===== src/rtl/clock_pkg.sv =====
// Shared constants and helpers for the BCD clock/timer.
// Binary load/alarm values are clamped to range and converted to two BCD digits.
package clock_pkg;

    localparam int         DIGIT_W     = 4;
    localparam logic [5:0] SEC_MAX     = 6'd59;
    localparam logic [5:0] MIN_MAX     = 6'd59;
    localparam logic [5:0] HR_MAX      = 6'd23;
    localparam logic [3:0] SEP_DEFAULT = 4'hE;

    function automatic logic [2*DIGIT_W-1:0] bin_to_bcd_clamp(input logic [5:0] v,
                                                            input logic [5:0] lim);
        logic [5:0] c;
        logic [5:0] tens;
        logic [5:0] ones;
        c    = (v > lim) ? lim : v;
        tens = c / 6'd10;
        ones = c - tens * 6'd10;
        return {tens[3:0], ones[3:0]};
    endfunction

endpackage


===== src/rtl/bcd_mod_counter.sv =====
// Two-digit BCD modulo counter (0..MAX_BCD) with load, increment and decrement.
// carry/borrow flag the wrap so counters can be chained within one cycle.
module bcd_mod_counter
    import clock_pkg::*;
#(
    parameter logic [2*DIGIT_W-1:0] MAX_BCD  = 8'h59,
    parameter logic [2*DIGIT_W-1:0] INIT_BCD = 8'h00
) (
    input  logic                   clk_50mhz,
    input  logic                   rst,
    input  logic                   inc,
    input  logic                   dec,
    input  logic                   load,
    input  logic [2*DIGIT_W-1:0]   load_val,
    output logic [2*DIGIT_W-1:0]   val,
    output logic [2*DIGIT_W-1:0]   nxt,
    output logic                   carry,
    output logic                   borrow
);

    logic [2*DIGIT_W-1:0] val_q;

    assign val = val_q;

    always_comb begin
        nxt    = val_q;
        carry  = 1'b0;
        borrow = 1'b0;
        if (load) begin
            nxt = load_val;
        end else if (inc) begin
            if (val_q == MAX_BCD) begin
                nxt   = '0;
                carry = 1'b1;
            end else if (val_q[DIGIT_W-1:0] == 4'd9) begin
                nxt = {val_q[2*DIGIT_W-1:DIGIT_W] + 4'd1, 4'd0};
            end else begin
                nxt = {val_q[2*DIGIT_W-1:DIGIT_W], val_q[DIGIT_W-1:0] + 4'd1};
            end
        end else if (dec) begin
            if (val_q == '0) begin
                nxt    = MAX_BCD;
                borrow = 1'b1;
            end else if (val_q[DIGIT_W-1:0] == 4'd0) begin
                nxt = {val_q[2*DIGIT_W-1:DIGIT_W] - 4'd1, 4'd9};
            end else begin
                nxt = {val_q[2*DIGIT_W-1:DIGIT_W], val_q[DIGIT_W-1:0] - 4'd1};
            end
        end
    end

    always_ff @(posedge clk_50mhz) begin
        if (rst) val_q <= INIT_BCD;
        else     val_q <= nxt;
    end

endmodule


===== src/rtl/clock_timer_bcd.sv =====
// Real-time clock / countdown timer held as BCD digits, with run/pause button,
// load, up/down counting, countdown expiry and alarm; drives a packed HH-MM-SS word.
module clock_timer_bcd
    import clock_pkg::*;
#(
    parameter int         CLK_HZ   = 50000000,
    parameter int         INIT_HR  = 15,
    parameter int         INIT_MIN = 0,
    parameter int         INIT_SEC = 0,
    parameter logic [3:0] SEP_CODE = SEP_DEFAULT
) (
    input  logic        clk_50mhz,
    input  logic        rst,
    input  logic        pause_btn,
    input  logic        mode_down,
    input  logic        load,
    input  logic [4:0]  load_hr,
    input  logic [5:0]  load_min,
    input  logic [5:0]  load_sec,
    input  logic        alarm_en,
    input  logic [4:0]  alarm_hr,
    input  logic [5:0]  alarm_min,
    output logic [31:0] out,
    output logic        running,
    output logic        sec_pulse,
    output logic        alarm,
    output logic        expired
);

    localparam int            PW       = $clog2(CLK_HZ);
    localparam logic [PW-1:0] PRE_LAST = PW'(CLK_HZ - 1);

    localparam logic [7:0] INIT_HR_BCD  = bin_to_bcd_clamp(6'(INIT_HR), HR_MAX);
    localparam logic [7:0] INIT_MIN_BCD = bin_to_bcd_clamp(6'(INIT_MIN), MIN_MAX);
    localparam logic [7:0] INIT_SEC_BCD = bin_to_bcd_clamp(6'(INIT_SEC), SEC_MAX);

    logic [PW-1:0] prescaler;
    logic          sync1, sync2, sync_prev;
    logic          pause_edge, tick, step, up_step, dn_step;
    logic          next_zero, alarm_hit;
    logic [7:0]    sec_val, min_val, hr_val;
    logic [7:0]    sec_nxt, min_nxt, hr_nxt;
    logic          sec_carry, sec_borrow, min_carry, min_borrow, hr_carry, hr_borrow;
    logic          hr_unused;
    logic [7:0]    ld_hr_bcd, ld_min_bcd, ld_sec_bcd, al_hr_bcd, al_min_bcd;

    assign pause_edge = sync2 & ~sync_prev;
    assign tick       = running & (prescaler == PRE_LAST);
    // A load on the tick cycle swallows that tick entirely.
    assign step       = tick & ~load;
    assign up_step    = step & ~mode_down;
    assign dn_step    = step & mode_down;

    assign ld_hr_bcd  = bin_to_bcd_clamp({1'b0, load_hr}, HR_MAX);
    assign ld_min_bcd = bin_to_bcd_clamp(load_min, MIN_MAX);
    assign ld_sec_bcd = bin_to_bcd_clamp(load_sec, SEC_MAX);
    assign al_hr_bcd  = bin_to_bcd_clamp({1'b0, alarm_hr}, HR_MAX);
    assign al_min_bcd = bin_to_bcd_clamp(alarm_min, MIN_MAX);

    bcd_mod_counter #(.MAX_BCD(8'h59), .INIT_BCD(INIT_SEC_BCD)) u_sec (
        .clk_50mhz(clk_50mhz), .rst(rst), .inc(up_step), .dec(dn_step), .load(load),
        .load_val(ld_sec_bcd), .val(sec_val), .nxt(sec_nxt),
        .carry(sec_carry), .borrow(sec_borrow)
    );

    bcd_mod_counter #(.MAX_BCD(8'h59), .INIT_BCD(INIT_MIN_BCD)) u_min (
        .clk_50mhz(clk_50mhz), .rst(rst), .inc(sec_carry), .dec(sec_borrow), .load(load),
        .load_val(ld_min_bcd), .val(min_val), .nxt(min_nxt),
        .carry(min_carry), .borrow(min_borrow)
    );

    bcd_mod_counter #(.MAX_BCD(8'h23), .INIT_BCD(INIT_HR_BCD)) u_hr (
        .clk_50mhz(clk_50mhz), .rst(rst), .inc(min_carry), .dec(min_borrow), .load(load),
        .load_val(ld_hr_bcd), .val(hr_val), .nxt(hr_nxt),
        .carry(hr_carry), .borrow(hr_borrow)
    );

    // Hour wrap needs no further propagation.
    assign hr_unused = hr_carry | hr_borrow;

    assign next_zero = ({hr_nxt, min_nxt, sec_nxt} == 24'h000000);
    assign alarm_hit = ({hr_nxt, min_nxt, sec_nxt} == {al_hr_bcd, al_min_bcd, 8'h00});

    always_ff @(posedge clk_50mhz) begin
        if (rst) begin
            sync1     <= 1'b0;
            sync2     <= 1'b0;
            sync_prev <= 1'b0;
            prescaler <= '0;
            running   <= 1'b0;
            sec_pulse <= 1'b0;
            alarm     <= 1'b0;
            expired   <= 1'b0;
        end else begin
            sync1     <= pause_btn;
            sync2     <= sync1;
            sync_prev <= sync2;
            sec_pulse <= step;

            if (load)         prescaler <= '0;
            else if (running) prescaler <= tick ? '0 : prescaler + 1'b1;

            if (dn_step && next_zero) running <= 1'b0;
            else if (pause_edge)      running <= ~running;

            if (load)                      expired <= 1'b0;
            else if (dn_step && next_zero) expired <= 1'b1;

            if (!alarm_en)              alarm <= 1'b0;
            else if (step && alarm_hit) alarm <= 1'b1;
        end
    end

    assign out = {hr_val, SEP_CODE, min_val, SEP_CODE, sec_val};

endmodule


===== config.mk =====
export PLATFORM = asap7
export DESIGN_NAME = clock_timer_bcd
export DESIGN_NICKNAME = d
export VERILOG_FILES = /design/src/rtl/clock_pkg.sv /design/src/rtl/bcd_mod_counter.sv /design/src/rtl/clock_timer_bcd.sv
export SDC_FILE = /design/constraint.sdc
export NUM_CORES = 1
export LEC_CHECK = 0
export ABC_AREA = 1
export BUFFER_PORTS_ARGS = -buffer_cell BUFx4_ASAP7_75t_R
export CAP_MARGIN = 30
export CORE_MARGIN = 2
export CORE_UTILIZATION = 60
export CORNER = BC
export DETAILED_ROUTE_END_ITERATION = 8
export MAX_ROUTING_LAYER = M5
export PLACE_DENSITY = 0.82
export SYNTH_ARGS = -nofsm -noshare
export SYNTH_HDL_FRONTEND = slang
export SYNTH_SLANG_ARGS = --single-unit

===== constraint.sdc =====
# times in ps, capacitances in fF
create_clock -name clk_50mhz -period 386 [get_ports clk_50mhz]
set_clock_uncertainty 10 [all_clocks]
set_input_delay 96.5 -clock clk_50mhz [delete_from_list [all_inputs] [get_ports clk_50mhz]]
set_output_delay 96.5 -clock clk_50mhz [all_outputs]
set_load 0.5 [all_outputs]

==> metrics.txt, run 1 <==
Num CTS Buffers 9; Largest stage delay, worst path 54 ps; Detail Route Antenna Nets 0; hpwl dp 1.53 mm; Hold Path End sync2; Slowest cell on crit path DFFHQNx1; CTS tree built; actual transition at the worst max-transition pin 77.5 ps; final setup fails 0; Fmax achieved 2840 MHz; GRT Total Usage 0.113; status complete, no violations; Startpoint Class flop; Hold Path Cell Cnt 1; M4 WL post-DR approximately 150 um; ant diodes 0; global placement routability congestion 0.624; Max IR drop VDD 2.81 mV; Avg Vias per Cell 6.89; R2R Setup Slk 34 ps; drc violations 0; Final #Nets 919; crit path kind reg2reg; Die Width ~16 um; Avg WL per Cell 1.91 um; largest net degree at the start of global routing 24; minimum clock period 352 ps; CTS Hold Bufs 0; Area growth syn-to-layout 12.0%; max cap viols 0; R2R cell count 15; final worst path period share 0.912; Clock Tree Buf Depth 2; Reg clk slew, reported paths 17 ps; Mean Syn Cell Area 0.111 um2; die footprint between 200 and 300 um2; Syn. warnings 1; cell count after synthesis 813; wire length on M2 651 um; flops & latches, synth 57; Vias 6722; Syn Std Cell Area approximately 90 um2; Arr. time, crit path 377 ps; Hold Crit Class reg2reg; Initial DRT Pass Iterations 3; clk sinks 57; top_reg_cell synth DFFHQNx1; vias in the first global route 6477; floorplan core area 144 um2; filler instances 762; post-CTS setup buffers 0; Static Leak 0.0637 uW; Skew-Pair Late Insertion Delay 47 ps; worst-path cell chain AND2x2 -> NAND3x2 -> NOR2x2 -> INVx1 -> NOR2x1 -> NAND3x2 -> NOR2x1 -> INVx1 -> AO21x1 -> AOI21x1 -> NOR2x1 -> AND3x1 -> AND3x4 -> NAND2x2 -> AOI21x1; r2r startpoint u_sec.val[1]; layout cell share with drive strength beyond 1 0.315; final core occ 0.699; CP most frequent cell NOR2x1; DRT iter0 DRCs a little under 100; die outline height 16.3 um; DRT Wirelength 1.86 mm; Synth cell types 43; Required @ worst endpoint 411 ps; site row count 44; slew margin rel. 0.758; Post-synth ARST share 0; Root Driver BUFx4; HP Start sync1; RSZ-0062 raised after global routing false; io pins 70; M3 WL 989 um; total grt overflow 0; final hold viol count 0; CTS HTree Levels 3; Critical R2R Capture expired; Power Density 7290 mW/mm2; first-pass GRT wire length approximately 3.0 mm; Setup TNS Final 0 ps; post-CTS sizing 0; critical path endpoint category flop; starting density of the core 0.624; Port Buffer Count 61; Final Max Slew Viols 0; Max FO, Critical Path 11; sequential fraction of the synthesis area 0.184
## critical path: cells and delay by family (launching register included)
kind / cells / cell delay, ps
DFF: 1 / 54
and+or+nand+nor: 10 / 202
AOI/OAI and AO/OA: 3 / 37
buffers and inverters: 2 / 27
## report_power, final
group / total, uW / switching (uW) / internal, uW
combinational: 241 / 132 / 108
clock: 253 / 99.5 / 153
sequential: 242 / 12.3 / 230
## placed cells by master, fill, tap and decap left out, drive strengths merged, types with 3 or more instances in the layout
master / Yosys / final
INV: 148 / 151
NOR2: 116 / 116
NAND2: 99 / 99
BUF: 28 / 93
DFFHQN: 57 / 57
AOI21: 51 / 51
OAI21: 50 / 50
AND2: 50 / 50
AND3: 46 / 46
OA21: 30 / 30
NAND3: 29 / 29
AO21: 28 / 28
XOR2: 21 / 21
NOR3: 12 / 12
OA211: 9 / 9
OR4: 8 / 8
TIEHI: 1 / 6
OR2: 5 / 5
AND4: 5 / 5
OR3: 5 / 5
FA: 3 / 3
## cells in the mapped netlist (2+ instances only)
cell | instances | area, um2
NOR2x1 | 98 | 8.57
XNOR2x2 | 2 | 0.321
BUFx2 | 22 | 1.60
AND2x2 | 46 | 4.02
FAx1 | 3 | 0.612
AND4x1 | 5 | 0.510
NAND2x2 | 18 | 2.62
INVx4 | 2 | 0.175
NAND3x2 | 7 | 2.04
AND3x1 | 44 | 3.85
AND3x4 | 2 | 0.408
OR4x1 | 8 | 0.816
AND2x4 | 4 | 0.583
INVx2 | 11 | 0.642
DFFHQNx1 | 57 | 16.6
BUFx6f | 5 | 0.729
NOR3x1 | 7 | 1.12
NAND3x1 | 22 | 3.53
XOR2x1 | 2 | 0.350
OR2x2 | 5 | 0.437
INVx3 | 3 | 0.219
INVx1 | 132 | 5.77
OAI21x1 | 50 | 5.83
XOR2x2 | 19 | 3.05
NAND2x1 | 81 | 7.09
AOI21x1 | 51 | 5.95
OA21x2 | 30 | 3.06
OR3x1 | 5 | 0.437
NOR3x2 | 5 | 1.46
NOR2x2 | 18 | 2.62
OA211x2 | 9 | 1.05
AO21x1 | 28 | 2.45
AOI211x1 | 2 | 0.350
## registers in the layout (all words and copies together), names as in the netlist
signal,cells
alarm,1
expired,1
prescaler,26
running,1
sec_pulse,1
sync1,1
sync2,1
sync_prev,1
u_hr.val,8
u_min.val,8
u_sec.val,8
## layout make-up
type	count	area, um2	share of cell area
tie cells	8	0.350	0.00347
repair buffers	80	7.95	0.0788
clock buffers	13	2.14	0.0212
inverters	148	6.81	0.0675
clock inverters	3	0.277	0.00275
flip-flops and latches	57	16.6	0.165
multi-input cells	578	64.2	0.636
well taps	88	2.57	0.0254
## worst max-delay path by stage
stage / start / endpoint / slack [ps]
after global placement: load_sec[3] / running / 0.7
after floorplan: load_sec[4] / running / 9
after detailed placement: load_sec[3] / running / -10
final: u_sec.val[1] / expired / 34
after CTS: u_sec.val[1] / expired / 37
after global routing: u_sec.val[1] / expired / 21
## per-stage QoR
stage                     setup slack, ps  total power, uW  std cells  cell area (um2)  hold slack (ps)
final                                33.8              736        975              101             24.6
after global routing                 20.9              755        975              101             25.3
after CTS                            37.1              736        975              101             24.6
after detailed placement            -9.65              489        959             98.4             24.4
after global placement              0.724              486        959             98.4             23.6
after floorplan                      8.58              442        819             90.4             22.8
## kinds of logic (layout without fill, tap and decap cells)
| kind of cell | after synthesis | count (layout) | share of synthesized area |
|---|---|---|---|
| compound gates | 174 | 174 | 0.215 |
| fa+ha+maj | 3 | 3 | 0.00680 |
| other cells | 2 | 8 | 0.000971 |
| simple gates | 378 | 378 | 0.449 |
| xor+xnor | 23 | 23 | 0.0413 |
| buf+inv | 176 | 244 | 0.102 |
| flops | 57 | 57 | 0.184 |
## routing by layer
layer,vias to the layer above,track usage,part of all wire
M7,-,-,0
M3,327,0.191,0.53
M2,3646,0.180,0.35
M6,0,-,0
M1,2689,-,-
M5,0,0.0262,0.041
M4,60,0.0190,0.078
Power figures use the tool's default switching activity.
==> run 2: changes to the inputs <==
--- a/config.mk
+++ b/config.mk
@@ -14,6 +14,7 @@
 export DETAILED_ROUTE_END_ITERATION = 8
 export MAX_ROUTING_LAYER = M5
 export PLACE_DENSITY = 0.82
+export RECOVER_POWER = 50
 export SYNTH_ARGS = -nofsm -noshare
 export SYNTH_HDL_FRONTEND = slang
 export SYNTH_SLANG_ARGS = --single-unit
==> metrics.txt, run 2 (synthesis gave the netlist of run 1 again) <==
status complete, no violations; Die Width 16.3 um (unchanged); Clock Tree Buf Depth 2 (unchanged); layout cell share with drive strength beyond 1 0.306 (-0.00902); Root Driver BUFx4; filler instances 770 (+1.0%); Reg area 16.6 um2 (unchanged); post-CTS sizing 0 (unchanged); Sequential Power Share 0.329 (about the same); M3 WL 989 um (unchanged); starting density of the core 0.624 (unchanged); slew margin rel. 0.709 (-0.0486); Hold Crit Class reg2reg; M3 usage in global routing 0.191 (unchanged); Initial DRT Pass Iterations 3 (unchanged); HP Start sync1; clock network fraction of total power 0.344 (about the same); DRT Wirelength 1.87 mm (about the same); final worst path period share 0.925 (+0.0127); Critical R2R Capture alarm; hpwl dp 1.53 mm (unchanged); Avg Vias per Cell 6.94 (+0.70%); Largest stage delay, worst path 54 ps (about the same); Fmax achieved 2800 MHz (-1.4%); largest net degree at the start of global routing 24 (unchanged); ant diodes 0 (unchanged); M2 GRT Util 0.180 (unchanged); GRT Total Usage 0.113 (unchanged); site row count 44 (unchanged); Max FO, Critical Path 6 (-5); Max IR drop VDD 2.81 mV (about the same); Final Max Slew Viols 0 (unchanged); post-place instance area 98.4 um2 (unchanged); drc violations 0 (unchanged); Setup TNS Final 0 ps (unchanged); post-CTS setup buffers 0 (unchanged); commonest cells after routing, fill and taps aside 137 x INVx1, 99 x NOR2x1, 83 x NAND2x1; DRT iter0 DRCs 108 (+9.1%); CTS Hold Bufs 0 (unchanged); die footprint 264 um2 (unchanged); Gate power share 0.327 (about the same); Detail Route Antenna Nets 0 (unchanged); Startpoint Class flop; R2R cell count 18 (+3); critical path endpoint category flop; final worst slack 28.9 ps (-4.88 ps); R2R Setup Slk 29 ps (-5 ps); Reg clk slew, reported paths 17 ps (about the same); actual transition at the worst max-transition pin 93.1 ps (+15.6 ps); switch share 0.332 (about the same); M4 usage 0.0190 (unchanged); io pins 70 (unchanged); RSZ-0062 raised after global routing false; wire length on M2 650 um (-0.15%); Static Leak 0.0634 uW (-0.51%); floorplan core area 144 um2 (unchanged); Slowest cell on crit path DFFHQNx1; Multi-input gate area 64.0 um2 (-0.27%); hold slack 24.7 ps (+0.0655 ps); Final #Nets 919 (unchanged); worst setup path start prescaler[20]; Required @ worst endpoint 413 ps (+3 ps); final setup fails 0 (unchanged); Arr. time, crit path 384 ps (+8 ps); die outline height 16.3 um (unchanged); worst-path cell chain NOR2x2 -> NAND2x1 -> NOR2x1 -> NAND2x1 -> NOR2x1 -> NAND2x1 -> NOR2x2 -> NAND2x2 -> NAND2x1 -> AND2x2 -> OAI21x1 -> NAND3x1 -> NOR2x1 -> BUFx3 -> NAND3x1 -> NOR2x1 -> NAND3x1 -> AOI21x1; Avg WL per Cell 1.91 um (about the same); commonest non-fill, non-tap cell in the layout INVx1; largest register by flop count prescaler; switching power 244 uW (about the same); r2r startpoint prescaler[20]; buffer and inverter count on the worst path 1 (-1); pre-CTS setup slack -9.65 ps (unchanged); Hold Path Cell Cnt 1 (unchanged); CTS tree built; Num CTS Buffers 9 (unchanged); M4 WL post-DR 147 um (+1.4%); max cap viols 0 (unchanged); crit path kind reg2reg; Hold Path End sync2; first-pass GRT wire length 3.03 mm (unchanged); Port Buffer Count 61 (unchanged); CTS HTree Levels 3 (unchanged); design area 101 um2 (-0.29%); Int Power 491 uW (about the same); final hold viol count 0 (unchanged); vias in the first global route 6477 (unchanged); Vias 6769 (+0.70%); Power Density 7310 mW/mm2 (+0.24%); total grt overflow 0 (unchanged); Skew-Pair Late Insertion Delay 47 ps (about the same); clk sinks 57 (unchanged); GRT Max-Usage Layer M3; minimum clock period 357 ps (+4.88 ps); Area growth syn-to-layout 11.6%; CP top delay family simple AND/OR/NAND/NOR gates; global placement routability congestion 0.624 (unchanged); max FFs per register 26 (unchanged)
run 2: how the worst max path moves through the flow:
stage / depth (start not counted) / slack (ps) / endpoint
floorplan: 17 / 9 / running
global placement: 18 / 0.7 / running
detailed placement: 18 / -10 / running
CTS: 15 / 37 / expired
global route: 18 / 13 / alarm
finish: 18 / 29 / alarm
run 2: per-layer routing:
| layer | vias up | share of wire |
|---|---|---|
| M2 | 3674 | 0.35 |
| M7 | - | 0 |
| M5 | 0 | 0.041 |
| M1 | 2689 | - |
| M4 | 61 | 0.079 |
| M3 | 345 | 0.53 |
| M6 | 0 | 0 |
run 2: stage by stage:
stage	instances	power, uW	util
3_5_place_dp	959	489	0.682
3_3_place_gp	959	486	0.682
5_1_grt	975	754	0.697
4_1_cts	975	736	0.699
6_report	975	735	0.697
2_1_floorplan	819	442	-
run 2: area by class of cell:
class                           instances  area share
Tap cell                               88      0.0255
Timing Repair Buffer                   80      0.0786
Clock inverter                          3     0.00275
Inverter                              148      0.0670
Tie cell                                8     0.00348
Sequential cell                        57       0.165
Multi-Input combinational cell        578       0.636
Clock buffer                           13      0.0213
run 2: worst register-to-register path: stages (launching register included):
cell and delay, ps:
DFFHQNx1 54, NOR2x2 19, NAND2x1 15, NOR2x1 11, NAND2x1 26, NOR2x1 33, NAND2x1 31, NOR2x2 18
NAND2x2 13, NAND2x1 10, AND2x2 17, OAI21x1 14, NAND3x1 11, NOR2x1 14, BUFx3 16, NAND3x1 7
NOR2x1 11, NAND3x1 9, AOI21x1 9
run 2: power groups by stage:
| stage | clock, uW | sequential [uW] | combinational (uW) |
|---|---|---|---|
| after global placement | 0 | 250 | 236 |
| final | 253 | 242 | 240 |
| after CTS | 254 | 242 | 240 |
| after floorplan | 0 | 245 | 196 |
| after detailed placement | 0 | 250 | 239 |
| after global routing | 262 | 242 | 250 |
==> run 3: changes to the inputs <==
==> constraint.sdc (replaced) <==
# times in ps, capacitances in fF
create_clock -name clk_50mhz -period 380 [get_ports clk_50mhz]
set_clock_uncertainty 10 [all_clocks]
set_input_delay 95 -clock clk_50mhz [delete_from_list [all_inputs] [get_ports clk_50mhz]]
set_output_delay 95 -clock clk_50mhz [all_outputs]
set_load 0.5 [all_outputs]
==> metrics.txt, run 3 (synthesis gave the netlist of run 1 again) <==
HP Start sync1; drc violations 0 (unchanged); M4 usage 0.0168 (-0.00223); clk sinks 57 (unchanged); status complete, no violations; r2r startpoint u_sec.val[0]; Root Driver BUFx4; Detail Route Antenna Nets 0 (unchanged); R2R cell count 15 (-3); max cap viols 0 (unchanged); Fmax achieved 2850 MHz (+1.6%); largest net degree at the start of global routing 24 (unchanged); hold slack 24.6 ps (-0.110 ps); crit path kind reg2reg; Hold Path End sync2; final setup fails 0 (unchanged); Final #Nets 930 (+1.2%); Port Buffer Count 61 (unchanged); vias in the first global route 6538 (+0.94%); Reg clk slew, reported paths 16 ps (about the same); CTS tree built; Critical R2R Capture expired; max FFs per register 26 (unchanged); critical path endpoint category flop; GRT Max-Usage Layer M3; Max FO, Critical Path 11 (+5); Static Leak 0.0647 uW (+2.1%); Hold Crit Class reg2reg; Max IR drop VDD 3.70 mV (+31%); Clock Tree Buf Depth 2 (unchanged); M2 GRT Util 0.176 (-0.00398); R2R Setup Slk 29 ps (about the same); RSZ-0062 raised after global routing false; CTS HTree Levels 3 (unchanged); final worst path period share 0.925 (about the same); io pins 70 (unchanged); Skew-Pair Late Insertion Delay 47 ps (about the same); die footprint 264 um2 (unchanged); Vias 6710 (-0.87%); CTS Hold Bufs 0 (unchanged); layout cell share with drive strength beyond 1 0.314 (+0.00851); M3 usage in global routing 0.193 (+0.00205); total grt overflow 0 (unchanged); first-pass GRT wire length 3.01 mm (-0.76%); minimum clock period 351 ps (-5.63 ps); Power Density 7680 mW/mm2 (+5.1%); Die Width 16.3 um (unchanged); commonest non-fill, non-tap cell in the layout INVx1; Startpoint Class flop; slew margin rel. 0.714 (+0.00511); DRT Wirelength 1.85 mm (-0.91%); actual transition at the worst max-transition pin 91.4 ps (-1.63 ps); die outline height 16.3 um (unchanged); GRT Total Usage 0.111 (-0.00170); floorplan core area 144 um2 (unchanged); post-CTS setup buffers 0 (unchanged); Num CTS Buffers 9 (unchanged); DRT iter0 DRCs 127 (+18%); worst setup path start u_sec.val[0]; Largest stage delay, worst path 56 ps (+3 ps); Slowest cell on crit path DFFHQNx1; starting density of the core 0.624 (unchanged); Initial DRT Pass Iterations 4 (+1); post-CTS sizing 0 (unchanged); global placement routability congestion 0.636 (+1.9%); Arr. time, crit path 377 ps (-8 ps); hpwl dp 1.54 mm (+0.63%); worst-path cell chain NOR2x2 -> NAND3x2 -> NOR2x2 -> INVx1 -> NOR2x1 -> NAND3x2 -> NOR2x1 -> INVx1 -> AO21x1 -> AOI21x1 -> NOR2x1 -> AND3x1 -> AND3x4 -> NAND2x2 -> AOI21x1; final core occ 0.706 (+0.00889); CP most frequent cell NOR2x1; ant diodes 0 (unchanged); commonest cells after routing, fill and taps aside 137 x INVx1, 100 x NOR2x1, 82 x NAND2x1; site row count 44 (unchanged); final hold viol count 0 (unchanged); largest register by flop count prescaler; Area growth syn-to-layout 13.1%; Avg Vias per Cell 6.81 (-2.0%); Avg WL per Cell 1.87 um (-2.0%); Required @ worst endpoint 405 ps (-8 ps); Final Max Slew Viols 0 (unchanged); Hold Path Cell Cnt 1 (unchanged)
==> run 3: changes by cell type in the layout (fill, tap and decap cells not counted), sizes merged <==
cell / before / now
INV: 151 / 148
BUF: 93 / 107
==> run 3: worst max-delay path by stage <==
stage               slack (ps)      end  cells past startpoint
finish                      29  expired                     15
floorplan                    4  running                     17
detailed placement         -10  running                     18
global route                16  expired                     15
CTS                         34  expired                     15
global placement            -1  running                     18
==> run 3: routing by layer <==
layer  vias up  part of all wire  routed length [um]
M1        2712                 -                   -
M2        3608              0.35                 654
M3         329              0.54                 995
M4          61             0.070                 129
M5           0             0.037                  69
M6           0                 0                   0
M7           -                 0                   0
==> run 3: report_power, final <==
part           switching (uW)  internal [uW]  total, uW
clock network            94.9            194        289
logic                     135            113        248
registers                11.4            234        245
total                     241            541        783
==> run 3: worst max-delay path, delay by kind of cell, from the launching register on <==
kind,cells,cell delay (ps)
AO/OA/AOI/OAI,3,37
AND/OR/NAND/NOR,10,199
buffers and inverters,2,28
flip-flops,1,56
==> run 3: stage by stage <==
step	worst slack, ps	instance area [um2]	total power (uW)	std cells	TNS (ps)
2_1_floorplan	4.08	90.4	449	819	0
3_3_place_gp	-1.17	99.4	498	970	-1.17
3_5_place_dp	-9.82	99.4	501	970	-18.3
4_1_cts	33.6	102	784	986	0
5_1_grt	16.2	102	801	986	0
6_report	28.6	102	783	986	0
==> run 3: area by class of cell <==
class	count	area, um2
fillers	773	42.5
repair buffers	91	8.84
flip-flops and latches	57	16.6
clock buffers	16	2.77
well taps	88	2.57
inverters	148	6.74
tie cells	8	0.350
multi-input cells	578	64.0
